`config.mk`:
```
export PLATFORM = ihp-sg13g2
export DESIGN_NAME = score_bcd_scheduler
export DESIGN_NICKNAME = d
export VERILOG_FILES = /design/src/rtl/score_bcd_scheduler.sv
export SDC_FILE = /design/constraint.sdc
export NUM_CORES = 1
export LEC_CHECK = 0
export ABC_CLOCK_PERIOD_IN_PS = 1500
export BUFFER_PORTS_ARGS = -buffer_cell sg13g2_buf_2
export CAP_MARGIN = 20
export CORE_MARGIN = 22
export CORE_UTILIZATION = 35
export DETAILED_ROUTE_END_ITERATION = 10
export PLACE_DENSITY = 0.66
export SLEW_MARGIN = 20
export SYNTH_ARGS = -nofsm -noshare
export SYNTH_HDL_FRONTEND = slang
export SYNTH_SLANG_ARGS = --single-unit
```
`constraint.sdc`:
```
create_clock -name clk_i -period 1.5 [get_ports clk_i]
set_input_delay 0.225 -clock clk_i [delete_from_list [all_inputs] [get_ports clk_i]]
set_output_delay 0.225 -clock clk_i [all_outputs]
set_load 0.005 [all_outputs]
```
`src/rtl/score_bcd_scheduler.sv`:
```
// score_bcd_scheduler
//
// Double-dabble (shift-add-3) binary-to-BCD converter with one engine
// shared round-robin between two requesters: port 0 is the current score and
// port 1 is the high score. Each port keeps its last result in its own
// register, so the display sees stable digits between conversions.
//
// Optional build macro: BCD_SATURATE_EN. When it is defined, an overflowing
// result is written as all nines. When it is not defined, the result is
// value mod 10^DIGITS. The overflow flag is set in both builds, and timing
// is the same in both builds.
//
// Parameters:
//   WIDTH   binary operand width in bits (>= 2)
//   DIGITS  BCD digits produced per result (>= 1)
//
// Ports:
//   clk_i             rising-edge clock
//   rst_ni            asynchronous active-low reset
//   req0_i / req1_i   level request; the requester holds it until its ack
//   value0_i/value1_i binary operand; sampled once, in the LOAD state
//   ack0_o / ack1_o   one-cycle pulse marking the cycle bcd/ovf update
//   bcd0_o / bcd1_o   packed BCD result; digit k sits at bits [4k+3:4k]
//   ovf0_o / ovf1_o   set when the value exceeded 10^DIGITS-1
//   busy_o            high while the engine is not idle
module score_bcd_scheduler #(
  parameter int unsigned WIDTH  = 8,
  parameter int unsigned DIGITS = 3
) (
  input  logic                  clk_i,
  input  logic                  rst_ni,
  input  logic                  req0_i,
  input  logic [WIDTH-1:0]      value0_i,
  output logic                  ack0_o,
  output logic [4*DIGITS-1:0]   bcd0_o,
  output logic                  ovf0_o,
  input  logic                  req1_i,
  input  logic [WIDTH-1:0]      value1_i,
  output logic                  ack1_o,
  output logic [4*DIGITS-1:0]   bcd1_o,
  output logic                  ovf1_o,
  output logic                  busy_o
);

  localparam int unsigned BcdW = 4 * DIGITS;
  localparam int unsigned CntW = (WIDTH > 1) ? $clog2(WIDTH) : 1;

  typedef enum logic [1:0] {StIdle, StLoad, StShift, StDone} state_e;

  state_e            state_q;
  logic              grant_q;     // 0: port 0, 1: port 1
  logic              grant_d;
  logic              rr_last_q;
  logic [CntW-1:0]   cnt_q;
  logic [WIDTH-1:0]  op_q;
  logic [BcdW-1:0]   acc_q;
  logic              ovf_acc_q;
  logic [BcdW-1:0]   bcd0_q, bcd1_q;
  logic              ovf0_q, ovf1_q;
  logic              ack0_q, ack1_q;

  // Datapath for one shift step, and the value written back at DONE.
  logic [BcdW-1:0]   acc_adj;
  logic [BcdW-1:0]   acc_shift;
  logic [WIDTH-1:0]  op_shift;
  logic              shift_out;
  logic [BcdW-1:0]   res_bcd;

  // Arbitration: a lone requester wins. On a tie the port that was not
  // served last wins.
  always_comb begin
    grant_d = 1'b0;
    if (req0_i && req1_i) begin
      grant_d = ~rr_last_q;
    end else if (req1_i) begin
      grant_d = 1'b1;
    end
  end

  // Add 3 to each digit that is >= 5 before the shift. Digits do not carry
  // into each other. A 1 that leaves the top digit means the value has
  // overflowed DIGITS digits.
  always_comb begin
    acc_adj = acc_q;
    for (int k = 0; k < int'(DIGITS); k++) begin
      if (acc_q[4*k +: 4] >= 4'd5) begin
        acc_adj[4*k +: 4] = acc_q[4*k +: 4] + 4'd3;
      end
    end
    {shift_out, acc_shift, op_shift} = {acc_adj, op_q, 1'b0};
  end

  always_comb begin
    res_bcd = acc_q;
`ifdef BCD_SATURATE_EN
    if (ovf_acc_q) begin
      for (int k = 0; k < int'(DIGITS); k++) begin
        res_bcd[4*k +: 4] = 4'd9;
      end
    end
`else
`endif
  end

  always_ff @(posedge clk_i or negedge rst_ni) begin
    if (!rst_ni) begin
      state_q   <= StIdle;
      grant_q   <= 1'b0;
      rr_last_q <= 1'b1;
      cnt_q     <= '0;
      op_q      <= '0;
      acc_q     <= '0;
      ovf_acc_q <= 1'b0;
      bcd0_q    <= '0;
      bcd1_q    <= '0;
      ovf0_q    <= 1'b0;
      ovf1_q    <= 1'b0;
      ack0_q    <= 1'b0;
      ack1_q    <= 1'b0;
    end else begin
      ack0_q <= 1'b0;
      ack1_q <= 1'b0;
      unique case (state_q)
        StIdle: begin
          if (req0_i || req1_i) begin
            grant_q <= grant_d;
            state_q <= StLoad;
          end
        end
        StLoad: begin
          op_q      <= grant_q ? value1_i : value0_i;
          acc_q     <= '0;
          ovf_acc_q <= 1'b0;
          cnt_q     <= CntW'(WIDTH - 1);
          state_q   <= StShift;
        end
        StShift: begin
          acc_q     <= acc_shift;
          op_q      <= op_shift;
          ovf_acc_q <= ovf_acc_q | shift_out;
          if (cnt_q == '0) begin
            state_q <= StDone;
          end else begin
            cnt_q <= cnt_q - 1'b1;
          end
        end
        StDone: begin
          if (grant_q) begin
            bcd1_q <= res_bcd;
            ovf1_q <= ovf_acc_q;
            ack1_q <= 1'b1;
          end else begin
            bcd0_q <= res_bcd;
            ovf0_q <= ovf_acc_q;
            ack0_q <= 1'b1;
          end
          rr_last_q <= grant_q;
          state_q   <= StIdle;
        end
        default: state_q <= StIdle;
      endcase
    end
  end

  assign ack0_o = ack0_q;
  assign bcd0_o = bcd0_q;
  assign ovf0_o = ovf0_q;
  assign ack1_o = ack1_q;
  assign bcd1_o = bcd1_q;
  assign ovf1_o = ovf1_q;
  assign busy_o = (state_q != StIdle);

endmodule

```
==> results.ini, run 1 <==
[detailed_routing]
drt.antenna.violating_nets = 0
metal3_wirelength_um = 4212
wl_metal4_um = 113
drt_pre_antenna_iters = 4
routed_wl_um = 8450
vias_per_cell = 6.286
routedWlPerCell_um = 26.00
drt_iter0_markers = 86
drc = 0
wl_metal2_um = 4123
via_count = 2043

[layout]
fillers = 821
area_growth_pct = 12.75
finalNetCount = 347
drive_gt1_share_pct = 18.46
fin_cells = 325
antenna_cells = 0

[synth]
synth_top_area_cell = dfrbpq_1
synthCells = 253
syn-num-nets = 273
avgSynthCellArea_um2 = 19.18
syn_area_um2 = 4852
synth-seq-cells = 56
synth.area.top_cells = dfrbpq_1, mux2_1, o21ai_1, nor2_1, nand2_1
yosys_warnings = 1
ys_types = 24
synth_top_area_share_pct = 56.55
yosysSeqAreaShare_pct = 56.55

[clock_network]
numCtsBuffers = 9
root_buffer = buf_4
clk_latency_ps = 240
clk_pin_slew_worst_paths_ps = 50
ctsResizeCount = 0
numClockSinks = 56
clockBufferDepth = 2
htreeDepth = 3
cts_tree = built
hold_buffers = 0
postCtsSetupBuffers = 0

[worst_setup_path]
start_kind = flip-flop
rr_startpoint = state_q[1]
critPathCapture = bcd0_o[5]
crit_required_ps = 1620
end_kind = flip-flop
r2r_end = bcd0_o[5]
ff2ff_setup_slack_ps = 340
startpoint = state_q[1]
path_max_fanout = 8
worstSetupPathType = reg2reg
r2r_cells = 4
arrival_ps = 1290

[timing]
tightest_slew_ps = 249.1
max_slew_margin_pct = 90.07
rsz0062_at_grt = no
hold_ws_ps = 169.7
slew_violations = 0
drv_fanout = 0
fmax_ghz = 0.8589
min_period_over_period_pct = 77.61
setup_tns_ps = 0
setup_viol = 0
hold_violations = 0
fin_skew_ps = 6.789
min_period_ps = 1164

[place]
portBuffers = 48
place.gp.congestion = 0.5285
placedCellCount = 316
post-dp-hpwl_um = 6470

[hold_path]
hp-class = in2reg

[floorplan]
die_x_um = 161.7
die_y_um = 161.7
pin_count = 49
core_um2 = 13340
initial_utilization_pct = 36.38
core.rowCount = 30
taps = 0
die-area_um2 = 26160

[outcome]
status = complete, no violations

[pwr]
ir_drop_mv = 9.387
leakagePower_uw = 0.5184
pwr_density_cell_nw_per_um2 = 1017

[run]
maxCapViolations = 0

[grt]
gr-usage-all-layers_pct = 4.468
grt_antenna_before_repair = 0
overflow = 0
grt_max_degree = 9
grt_pass1_vias = 2098
grt_pass1_wl_um = 13200

## cell families (layout without fill, tap and decap cells)
logic type | count (synthesis) | after routing | synth area share [%]
muxes | 34 | 34 | 12.72
buffers and inverters | 28 | 100 | 5.385
xor gates and xnor gates | 2 | 2 | 0.5984
DFF | 56 | 56 | 56.55
AOI/OAI and AO/OA | 72 | 72 | 14.36
and+or+nand+nor | 61 | 61 | 10.40
## registers in the layout, summed over array words and instances (netlist names)
register / count
state_q: 2
rr_last_q: 1
ovf_acc_q: 1
cnt_q: 3
op_q: 8
ack0_o: 1
bcd1_o: 12
ack1_o: 1
ovf1_o: 1
acc_q: 12
bcd0_o: 12
grant_q: 1
ovf0_o: 1
## power by group
group | total, uW | switching [uW] | internal, uW
sequential | 3250 | 320 | 2930
combinational | 1790 | 890 | 895
clock | 522 | 301 | 221
total | 5560 | 1510 | 4050
## critical path, stage by stage (launching register included)
cell,delay [ps]
dfrbpq_1,250
and2_1,200
nor2b_2,290
buf_8,150
mux2_1,150
## stage by stage
stage | area [um^2] | setup slack, ps | utilization, % | total power [uW]
CTS | 5470 | 322.3 | 41.02 | 5613
global placement | 5340 | 383.4 | 40.04 | 5058
finish | 5470 | 335.8 | 41.02 | 5562
global route | 5470 | 255.9 | 41.02 | 5886
detailed placement | 5340 | 336.1 | 40.04 | 5092
floorplan | 4852 | 516.4 | - | 4519
## worst min-delay path by stage
| stage | from | endpoint | depth (start not counted) |
|---|---|---|---|
| 4_1_cts | req1_i | grant_q | 3 |
| 2_1_floorplan | bcd1_o[10] | bcd1_o[10] | 2 |
| 5_1_grt | req1_i | grant_q | 3 |
| 3_3_place_gp | bcd1_o[6] | bcd1_o[6] | 2 |
| 6_report | req1_i | grant_q | 3 |
| 3_5_place_dp | bcd1_o[6] | bcd1_o[6] | 2 |
## cell usage in the layout (no fill, tap or decap), drive strengths merged
cell type,n
buf,91
dfrbpq,56
o21ai,47
mux2,34
nor2,16
nand2,15
a21oi,12
inv,9
nand3,9
a22oi,7
nand2b,7
a221oi,5
or2,4
and2,3
nor3,3
nor2b,3
xor2,1
xnor2,1
nand3b,1
a21o,1
## cell type report
| cell class | count | area (um^2) | share of cell area, % |
|---|---|---|---|
| Inverter | 9 | 48.99 | 0.8955 |
| Clock buffer | 9 | 130.6 | 2.388 |
| Sequential cell | 56 | 2743 | 50.15 |
| Multi-Input combinational cell | 169 | 1847 | 33.76 |
| Timing Repair Buffer | 82 | 700.4 | 12.80 |
## routing by layer
layer   vias to the layer above  part of all wire, %  track usage [%]
Metal1                     1082                    -                -
Metal2                      936                   49            9.873
Metal3                       25                   50            8.094
Metal4                        0                  1.3          0.08721
Metal5                        -                    0                0
## synthesized netlist by cell type (all sizes together)
| cell | instances |
|---|---|
| or2 | 4 |
| and2 | 3 |
| a21o | 1 |
| a221oi | 5 |
| xor2 | 1 |
| o21ai | 47 |
| nand2 | 15 |
| a22oi | 7 |
| a21oi | 12 |
| nor2 | 16 |
| nand2b | 7 |
| nand3b | 1 |
| nand3 | 9 |
| xnor2 | 1 |
| buf | 19 |
| inv | 9 |
| mux2 | 34 |
| nor3 | 3 |
| nor2b | 3 |
| dfrbpq | 56 |
No activity file was read; power rests on OpenSTA's default activity.
==> run 2, diff against run 1 <==
--- a/config.mk
+++ b/config.mk
@@ -5,7 +5,7 @@
 export SDC_FILE = /design/constraint.sdc
 export NUM_CORES = 1
 export LEC_CHECK = 0
-export ABC_CLOCK_PERIOD_IN_PS = 1500
+export ABC_CLOCK_PERIOD_IN_PS = 1100
 export BUFFER_PORTS_ARGS = -buffer_cell sg13g2_buf_2
 export CAP_MARGIN = 20
 export CORE_MARGIN = 22
==> constraint.sdc (replaced) <==
create_clock -name clk_i -period 1.1 [get_ports clk_i]
set_input_delay 0.165 -clock clk_i [delete_from_list [all_inputs] [get_ports clk_i]]
set_output_delay 0.165 -clock clk_i [all_outputs]
set_load 0.005 [all_outputs]
==> run 2 against run 1 <==
Compared with the run above: final cell count up 0.62%; worst hold slack worse by 51 ps; setup slack worse by 250 ps; sequential cell count unchanged; critical endpoint is now busy_o; largest cell class unchanged.
==> results.ini, run 2 (same netlist as run 1, synthesis figures left out) <==
[outcome]
status = complete, no violations

[grt]
grt_pass1_vias = 2097  ; -0.048%
overflow = 0  ; unchanged
grt_pass1_wl_um = 13440  ; +1.8%
grt_antenna_before_repair = 0  ; unchanged
grt_max_degree = 9  ; unchanged
gr-usage-all-layers_pct = 4.498  ; +0.030 points

[timing]
hold_violations = 0  ; unchanged
rsz0062_at_grt = no
slew_violations = 0  ; unchanged
fin_skew_ps = 6.227  ; -0.5626 ps
fmax_ghz = 0.9874
max_slew_margin_pct = 90.95  ; +0.88 points
min_period_ps = 1013
tightest_slew_ps = 227.0  ; -22.08 ps
drv_fanout = 0  ; unchanged
min_period_over_period_pct = 92.07
setup_viol = 0  ; unchanged
setup_tns_ps = 0  ; unchanged

[detailed_routing]
vias_per_cell = 6.110  ; -2.8%
drt_iter0_markers = 90  ; +4.7%
drt.antenna.violating_nets = 0  ; unchanged
routed_wl_um = 8649  ; +2.4%
drc = 0  ; unchanged
routedWlPerCell_um = 26.45  ; +1.7%
drt_pre_antenna_iters = 4  ; unchanged
via_count = 1998  ; -2.2%

[worst_setup_path]
arrival_ps = 850  ; -440 ps
r2r_cells = 6  ; +2
crit_required_ps = 940  ; -680 ps
worstSetupPathType = reg2out
path_max_fanout = 7  ; -1
ff2ff_setup_slack_ps = 120  ; -220 ps
start_kind = flip-flop
end_kind = primary output

[layout]
drive_gt1_share_pct = 20.80  ; +2.3 points
finalInstanceArea_um2 = 5499  ; +0.53%
area_growth_pct = 13.35
antenna_cells = 0  ; unchanged
fin_cells = 327  ; +0.62%
finalNetCount = 349  ; +0.58%
final_cell_mix = dfrbpq_1, buf_2, o21ai_1

[place]
placed_area_um2 = 5365  ; +0.48%
place.gp.congestion = 0.5279  ; -0.11%
placedCellCount = 318  ; +0.63%
portBuffers = 48  ; unchanged
post-dp-hpwl_um = 6692  ; +3.4%

[hold_path]
hold_depth = 3  ; unchanged
hp-class = in2reg

[pwr]
pwr_density_cell_nw_per_um2 = 1388  ; +37%
ir_drop_mv = 13.66  ; +46%
leakagePower_uw = 0.5157  ; -0.53%

[floorplan]
taps = 0  ; unchanged
initial_utilization_pct = 36.38  ; unchanged
core_um2 = 13340  ; unchanged
die_y_um = 161.7  ; unchanged
die_x_um = 161.7  ; unchanged
core.rowCount = 30  ; unchanged
die-area_um2 = 26160  ; unchanged
pin_count = 49  ; unchanged

[clock_network]
numCtsBuffers = 9  ; unchanged
clk_latency_ps = 230  ; about the same
clk_pin_slew_worst_paths_ps = 50  ; about the same
cts_tree = built
numClockSinks = 56  ; unchanged
root_buffer = buf_4
htreeDepth = 3  ; unchanged
postCtsSetupBuffers = 0  ; unchanged
clockBufferDepth = 2  ; unchanged
hold_buffers = 0  ; unchanged

[run]
maxCapViolations = 0  ; unchanged

==> run 2: changes by cell type in the layout (fill, tap and decap cells not counted) <==
cell,delta
inv_1,-1
buf_2,+7
inv_2,+1
buf_1,-5
==> run 2: power breakdown <==
part           internal, uW  switching (uW)
Sequential             4000             443
Clock                   302             409
Combinational          1250            1230
Total                  5550            2080
==> run 2: cell type report <==
class / instances / area [um^2]
Fill cell: 831 / 7836
Inverter: 9 / 50.80
Multi-Input combinational cell: 169 / 1847
Sequential cell: 56 / 2743
Clock buffer: 9 / 130.6
Timing Repair Buffer: 84 / 727.6
==> run 2: repair_timing <==
action	in CTS	in global routing
hold endpoints to repair	0	0
endpoints found under the setup margin	0	3
gates resized for setup	0	2
==> run 2: routing by layer <==
metal | wire length (um) | vias up | global-route usage, %
Metal2 | 4512 | 891 | 10.38
Metal3 | 4042 | 24 | 7.880
Metal5 | 0 | - | 0
Metal4 | 94 | 0 | 0
Metal1 | - | 1083 | -
==> run 2: path summary, 6_finish.rpt <==
check	start	endpoint
worst max-delay path	state_q[1]	busy_o
worst max register to register	state_q[1]	op_q[5]
min in group asynchronous	rst_ni	acc_q[1]
max in group asynchronous	rst_ni	op_q[2]
worst min-delay path	req1_i	grant_q
worst min register to register	bcd1_o[6]	bcd1_o[6]
==> run 2: stage by stage <==
stage | util (%) | setup WS (ps) | hold slack, ps | total power (uW)
after global placement | 40.23 | 140.7 | 275.5 | 6922
after detailed placement | 40.23 | 86.15 | 276.7 | 7000
final | 41.24 | 87.23 | 118.4 | 7632
after CTS | 41.21 | 8.083 | 100.5 | 7718
after floorplan | - | 116.4 | 262.0 | 6163
after global routing | 41.24 | 17.25 | 91.43 | 8094
==> run 2: worst max-delay path, cell delays in order (launching register included) <==
cell	delay [ps]
dfrbpq_1	200
inv_2	90
buf_1	120
nand2_1	100
buf_2	110
==> run 3, diff against run 2 <==
--- a/config.mk
+++ b/config.mk
@@ -6,12 +6,13 @@
 export NUM_CORES = 1
 export LEC_CHECK = 0
 export ABC_CLOCK_PERIOD_IN_PS = 1100
-export BUFFER_PORTS_ARGS = -buffer_cell sg13g2_buf_2
+export BUFFER_PORTS_ARGS = -buffer_cell sg13g2_buf_4
 export CAP_MARGIN = 20
 export CORE_MARGIN = 22
-export CORE_UTILIZATION = 35
+export CORE_UTILIZATION = 55
+export CTS_BUF_LIST = sg13g2_buf_16
 export DETAILED_ROUTE_END_ITERATION = 10
-export PLACE_DENSITY = 0.66
+export PLACE_DENSITY = 0.91
 export SLEW_MARGIN = 20
 export SYNTH_ARGS = -nofsm -noshare
 export SYNTH_HDL_FRONTEND = slang
==> run 3 against run 2 <==
Compared with the run above: routed wire length rose by 3.0%; largest cell class unchanged; global-route usage rose by 2.0 points; final cell count rose by 0.31%; via count up 5.5%; critical endpoint is now ovf0_o; cell area rose by 9.7%; clock skew is 3.5 ps lower; worst hold slack gained 65 ps; critical path depth unchanged; critical path type is now reg2reg; non-clock buffer count increased by 1; first-iteration DRC count up 31%.
==> results.ini, run 3 (same netlist as run 1, synthesis figures left out) <==
[detailed_routing]
via_count = 2107  ; +5.5%
vias_per_cell = 6.424  ; +5.1%
drt_pre_antenna_iters = 4  ; unchanged
wl_metal2_um = 4889  ; +8.4%
metal3_wirelength_um = 3713  ; -8.1%
routedWlPerCell_um = 27.16  ; +2.7%
routed_wl_um = 8908  ; +3.0%
wl_metal4_um = 304  ; +220%
drt_iter0_markers = 118  ; +31%
drc = 0  ; unchanged
drt.antenna.violating_nets = 0  ; unchanged

[pwr]
pwr_density_cell_nw_per_um2 = 1480  ; +6.7%
ir_drop_mv = 13.12  ; -4.0%
leakagePower_uw = 0.2061  ; -60%
p_total_uw = 8933  ; +17%

[worst_setup_path]
arrival_ps = 1070  ; +220 ps
crit_required_ps = 1140  ; +200 ps
worstSetupPathType = reg2reg
path_max_fanout = 8  ; +1
start_kind = flip-flop
end_kind = flip-flop

[timing]
max_slew_margin_pct = 91.13  ; +0.18 points
drv_fanout = 0  ; unchanged
hold_violations = 0  ; unchanged
slew_violations = 0  ; unchanged
fmax_ghz = 0.9759  ; -1.2%
min_period_ps = 1025  ; +11.96 ps
min_period_over_period_pct = 93.16  ; +1.1 points
tightest_slew_ps = 222.5  ; -4.496 ps
setup_viol = 0  ; unchanged
fin_skew_ps = 2.745  ; -3.481 ps
hold_ws_ps = 183.2  ; +64.79 ps
setup_tns_ps = 0  ; unchanged
rsz0062_at_grt = no

[layout]
final_common_cell = dfrbpq_1
drive_gt1_share_pct = 19.51  ; -1.3 points
finalNetCount = 350  ; +0.29%
area_growth_pct = 24.38
final_cell_mix = dfrbpq_1, buf_4, o21ai_1
antenna_cells = 0  ; unchanged
fin_cells = 328  ; +0.31%

[floorplan]
die_x_um = 137.9  ; -15%
die-area_um2 = 19020  ; -27%
initial_utilization_pct = 57.14  ; +21 points
core_um2 = 8491  ; -36%
core.rowCount = 24  ; -20%
die_y_um = 137.9  ; -15%
pin_count = 49  ; unchanged
taps = 0  ; unchanged

[clock_network]
hold_buffers = 0  ; unchanged
clk_latency_ps = 160  ; -70 ps
cts_tree = built
postCtsSetupBuffers = 0  ; unchanged
htreeDepth = 3  ; unchanged
numCtsBuffers = 9  ; unchanged
clk_pin_slew_worst_paths_ps = 20  ; -30 ps
numClockSinks = 56  ; unchanged
root_buffer = buf_16
ctsResizeCount = 0  ; unchanged
clockBufferDepth = 2  ; unchanged

[place]
place.gp.congestion = 0.5095  ; -3.5%
portBuffers = 48  ; unchanged
post-dp-hpwl_um = 6878  ; +2.8%
placedCellCount = 319  ; +0.31%

[outcome]
status = complete, no violations

[grt]
overflow = 0  ; unchanged
grt_pass1_vias = 2130  ; +1.6%
gr-usage-all-layers_pct = 6.527  ; +2.0 points
grt_antenna_before_repair = 0  ; unchanged
grt_pass1_wl_um = 14000  ; +4.1%
grt_max_degree = 9  ; unchanged

[run]
maxCapViolations = 0  ; unchanged

[hold_path]
hp-class = in2reg

==> run 3: changes by cell type in the layout (fill, tap and decap cells not counted) <==
cell,delta
buf_16,+9
inv_1,+1
buf_1,+4
buf_4,+41
buf_8,-1
inv_2,-1
buf_2,-52
==> run 3: power breakdown <==
| group | switching, uW | internal [uW] | total (uW) |
|---|---|---|---|
| Sequential | 488 | 4020 | 4510 |
| Clock | 541 | 1190 | 1730 |
| Combinational | 1270 | 1420 | 2690 |
| Total | 2300 | 6630 | 8930 |
==> run 3: per-layer routing <==
metal	up-vias	global-route usage, %
Metal1	1089	-
Metal2	960	16.96
Metal3	56	9.810
Metal4	2	0.2677
Metal5	-	0
==> run 3: per-stage QoR <==
step | utilization, % | setup WS, ps | instance area, um^2
floorplan | - | 116.4 | 4852
global placement | 66.26 | 142.3 | 5626
detailed placement | 66.26 | 75.22 | 5626
CTS | 71.07 | 68.46 | 6035
global route | 71.07 | 1.463 | 6035
finish | 71.07 | 75.27 | 6035
==> run 3: path summary, 6_finish.rpt <==
check                            from          to  slack [ps]  depth (start not counted)
max reg2reg                state_q[0]      ovf0_o          80                          4
min reg2reg                bcd1_o[10]  bcd1_o[10]         290                          2
max in group asynchronous      rst_ni     op_q[6]         500                          3
min                            req1_i     grant_q         180                          3
min in group asynchronous      rst_ni    acc_q[5]         210                          1
max                        state_q[0]      ovf0_o          80                          4
==> run 3: critical path: stages (launching register included) <==
cell	delay, ps
dfrbpq_1	220
and2_1	160
nor2b_2	170
buf_2	170
mux2_1	190
==> run 3: cell type report <==
cell class	count	area, um^2
flip-flops and latches	56	2743
fillers	364	2457
multi-input cells	169	1847
repair buffers	85	987.0
clock buffers	9	408.2
inverters	9	48.99
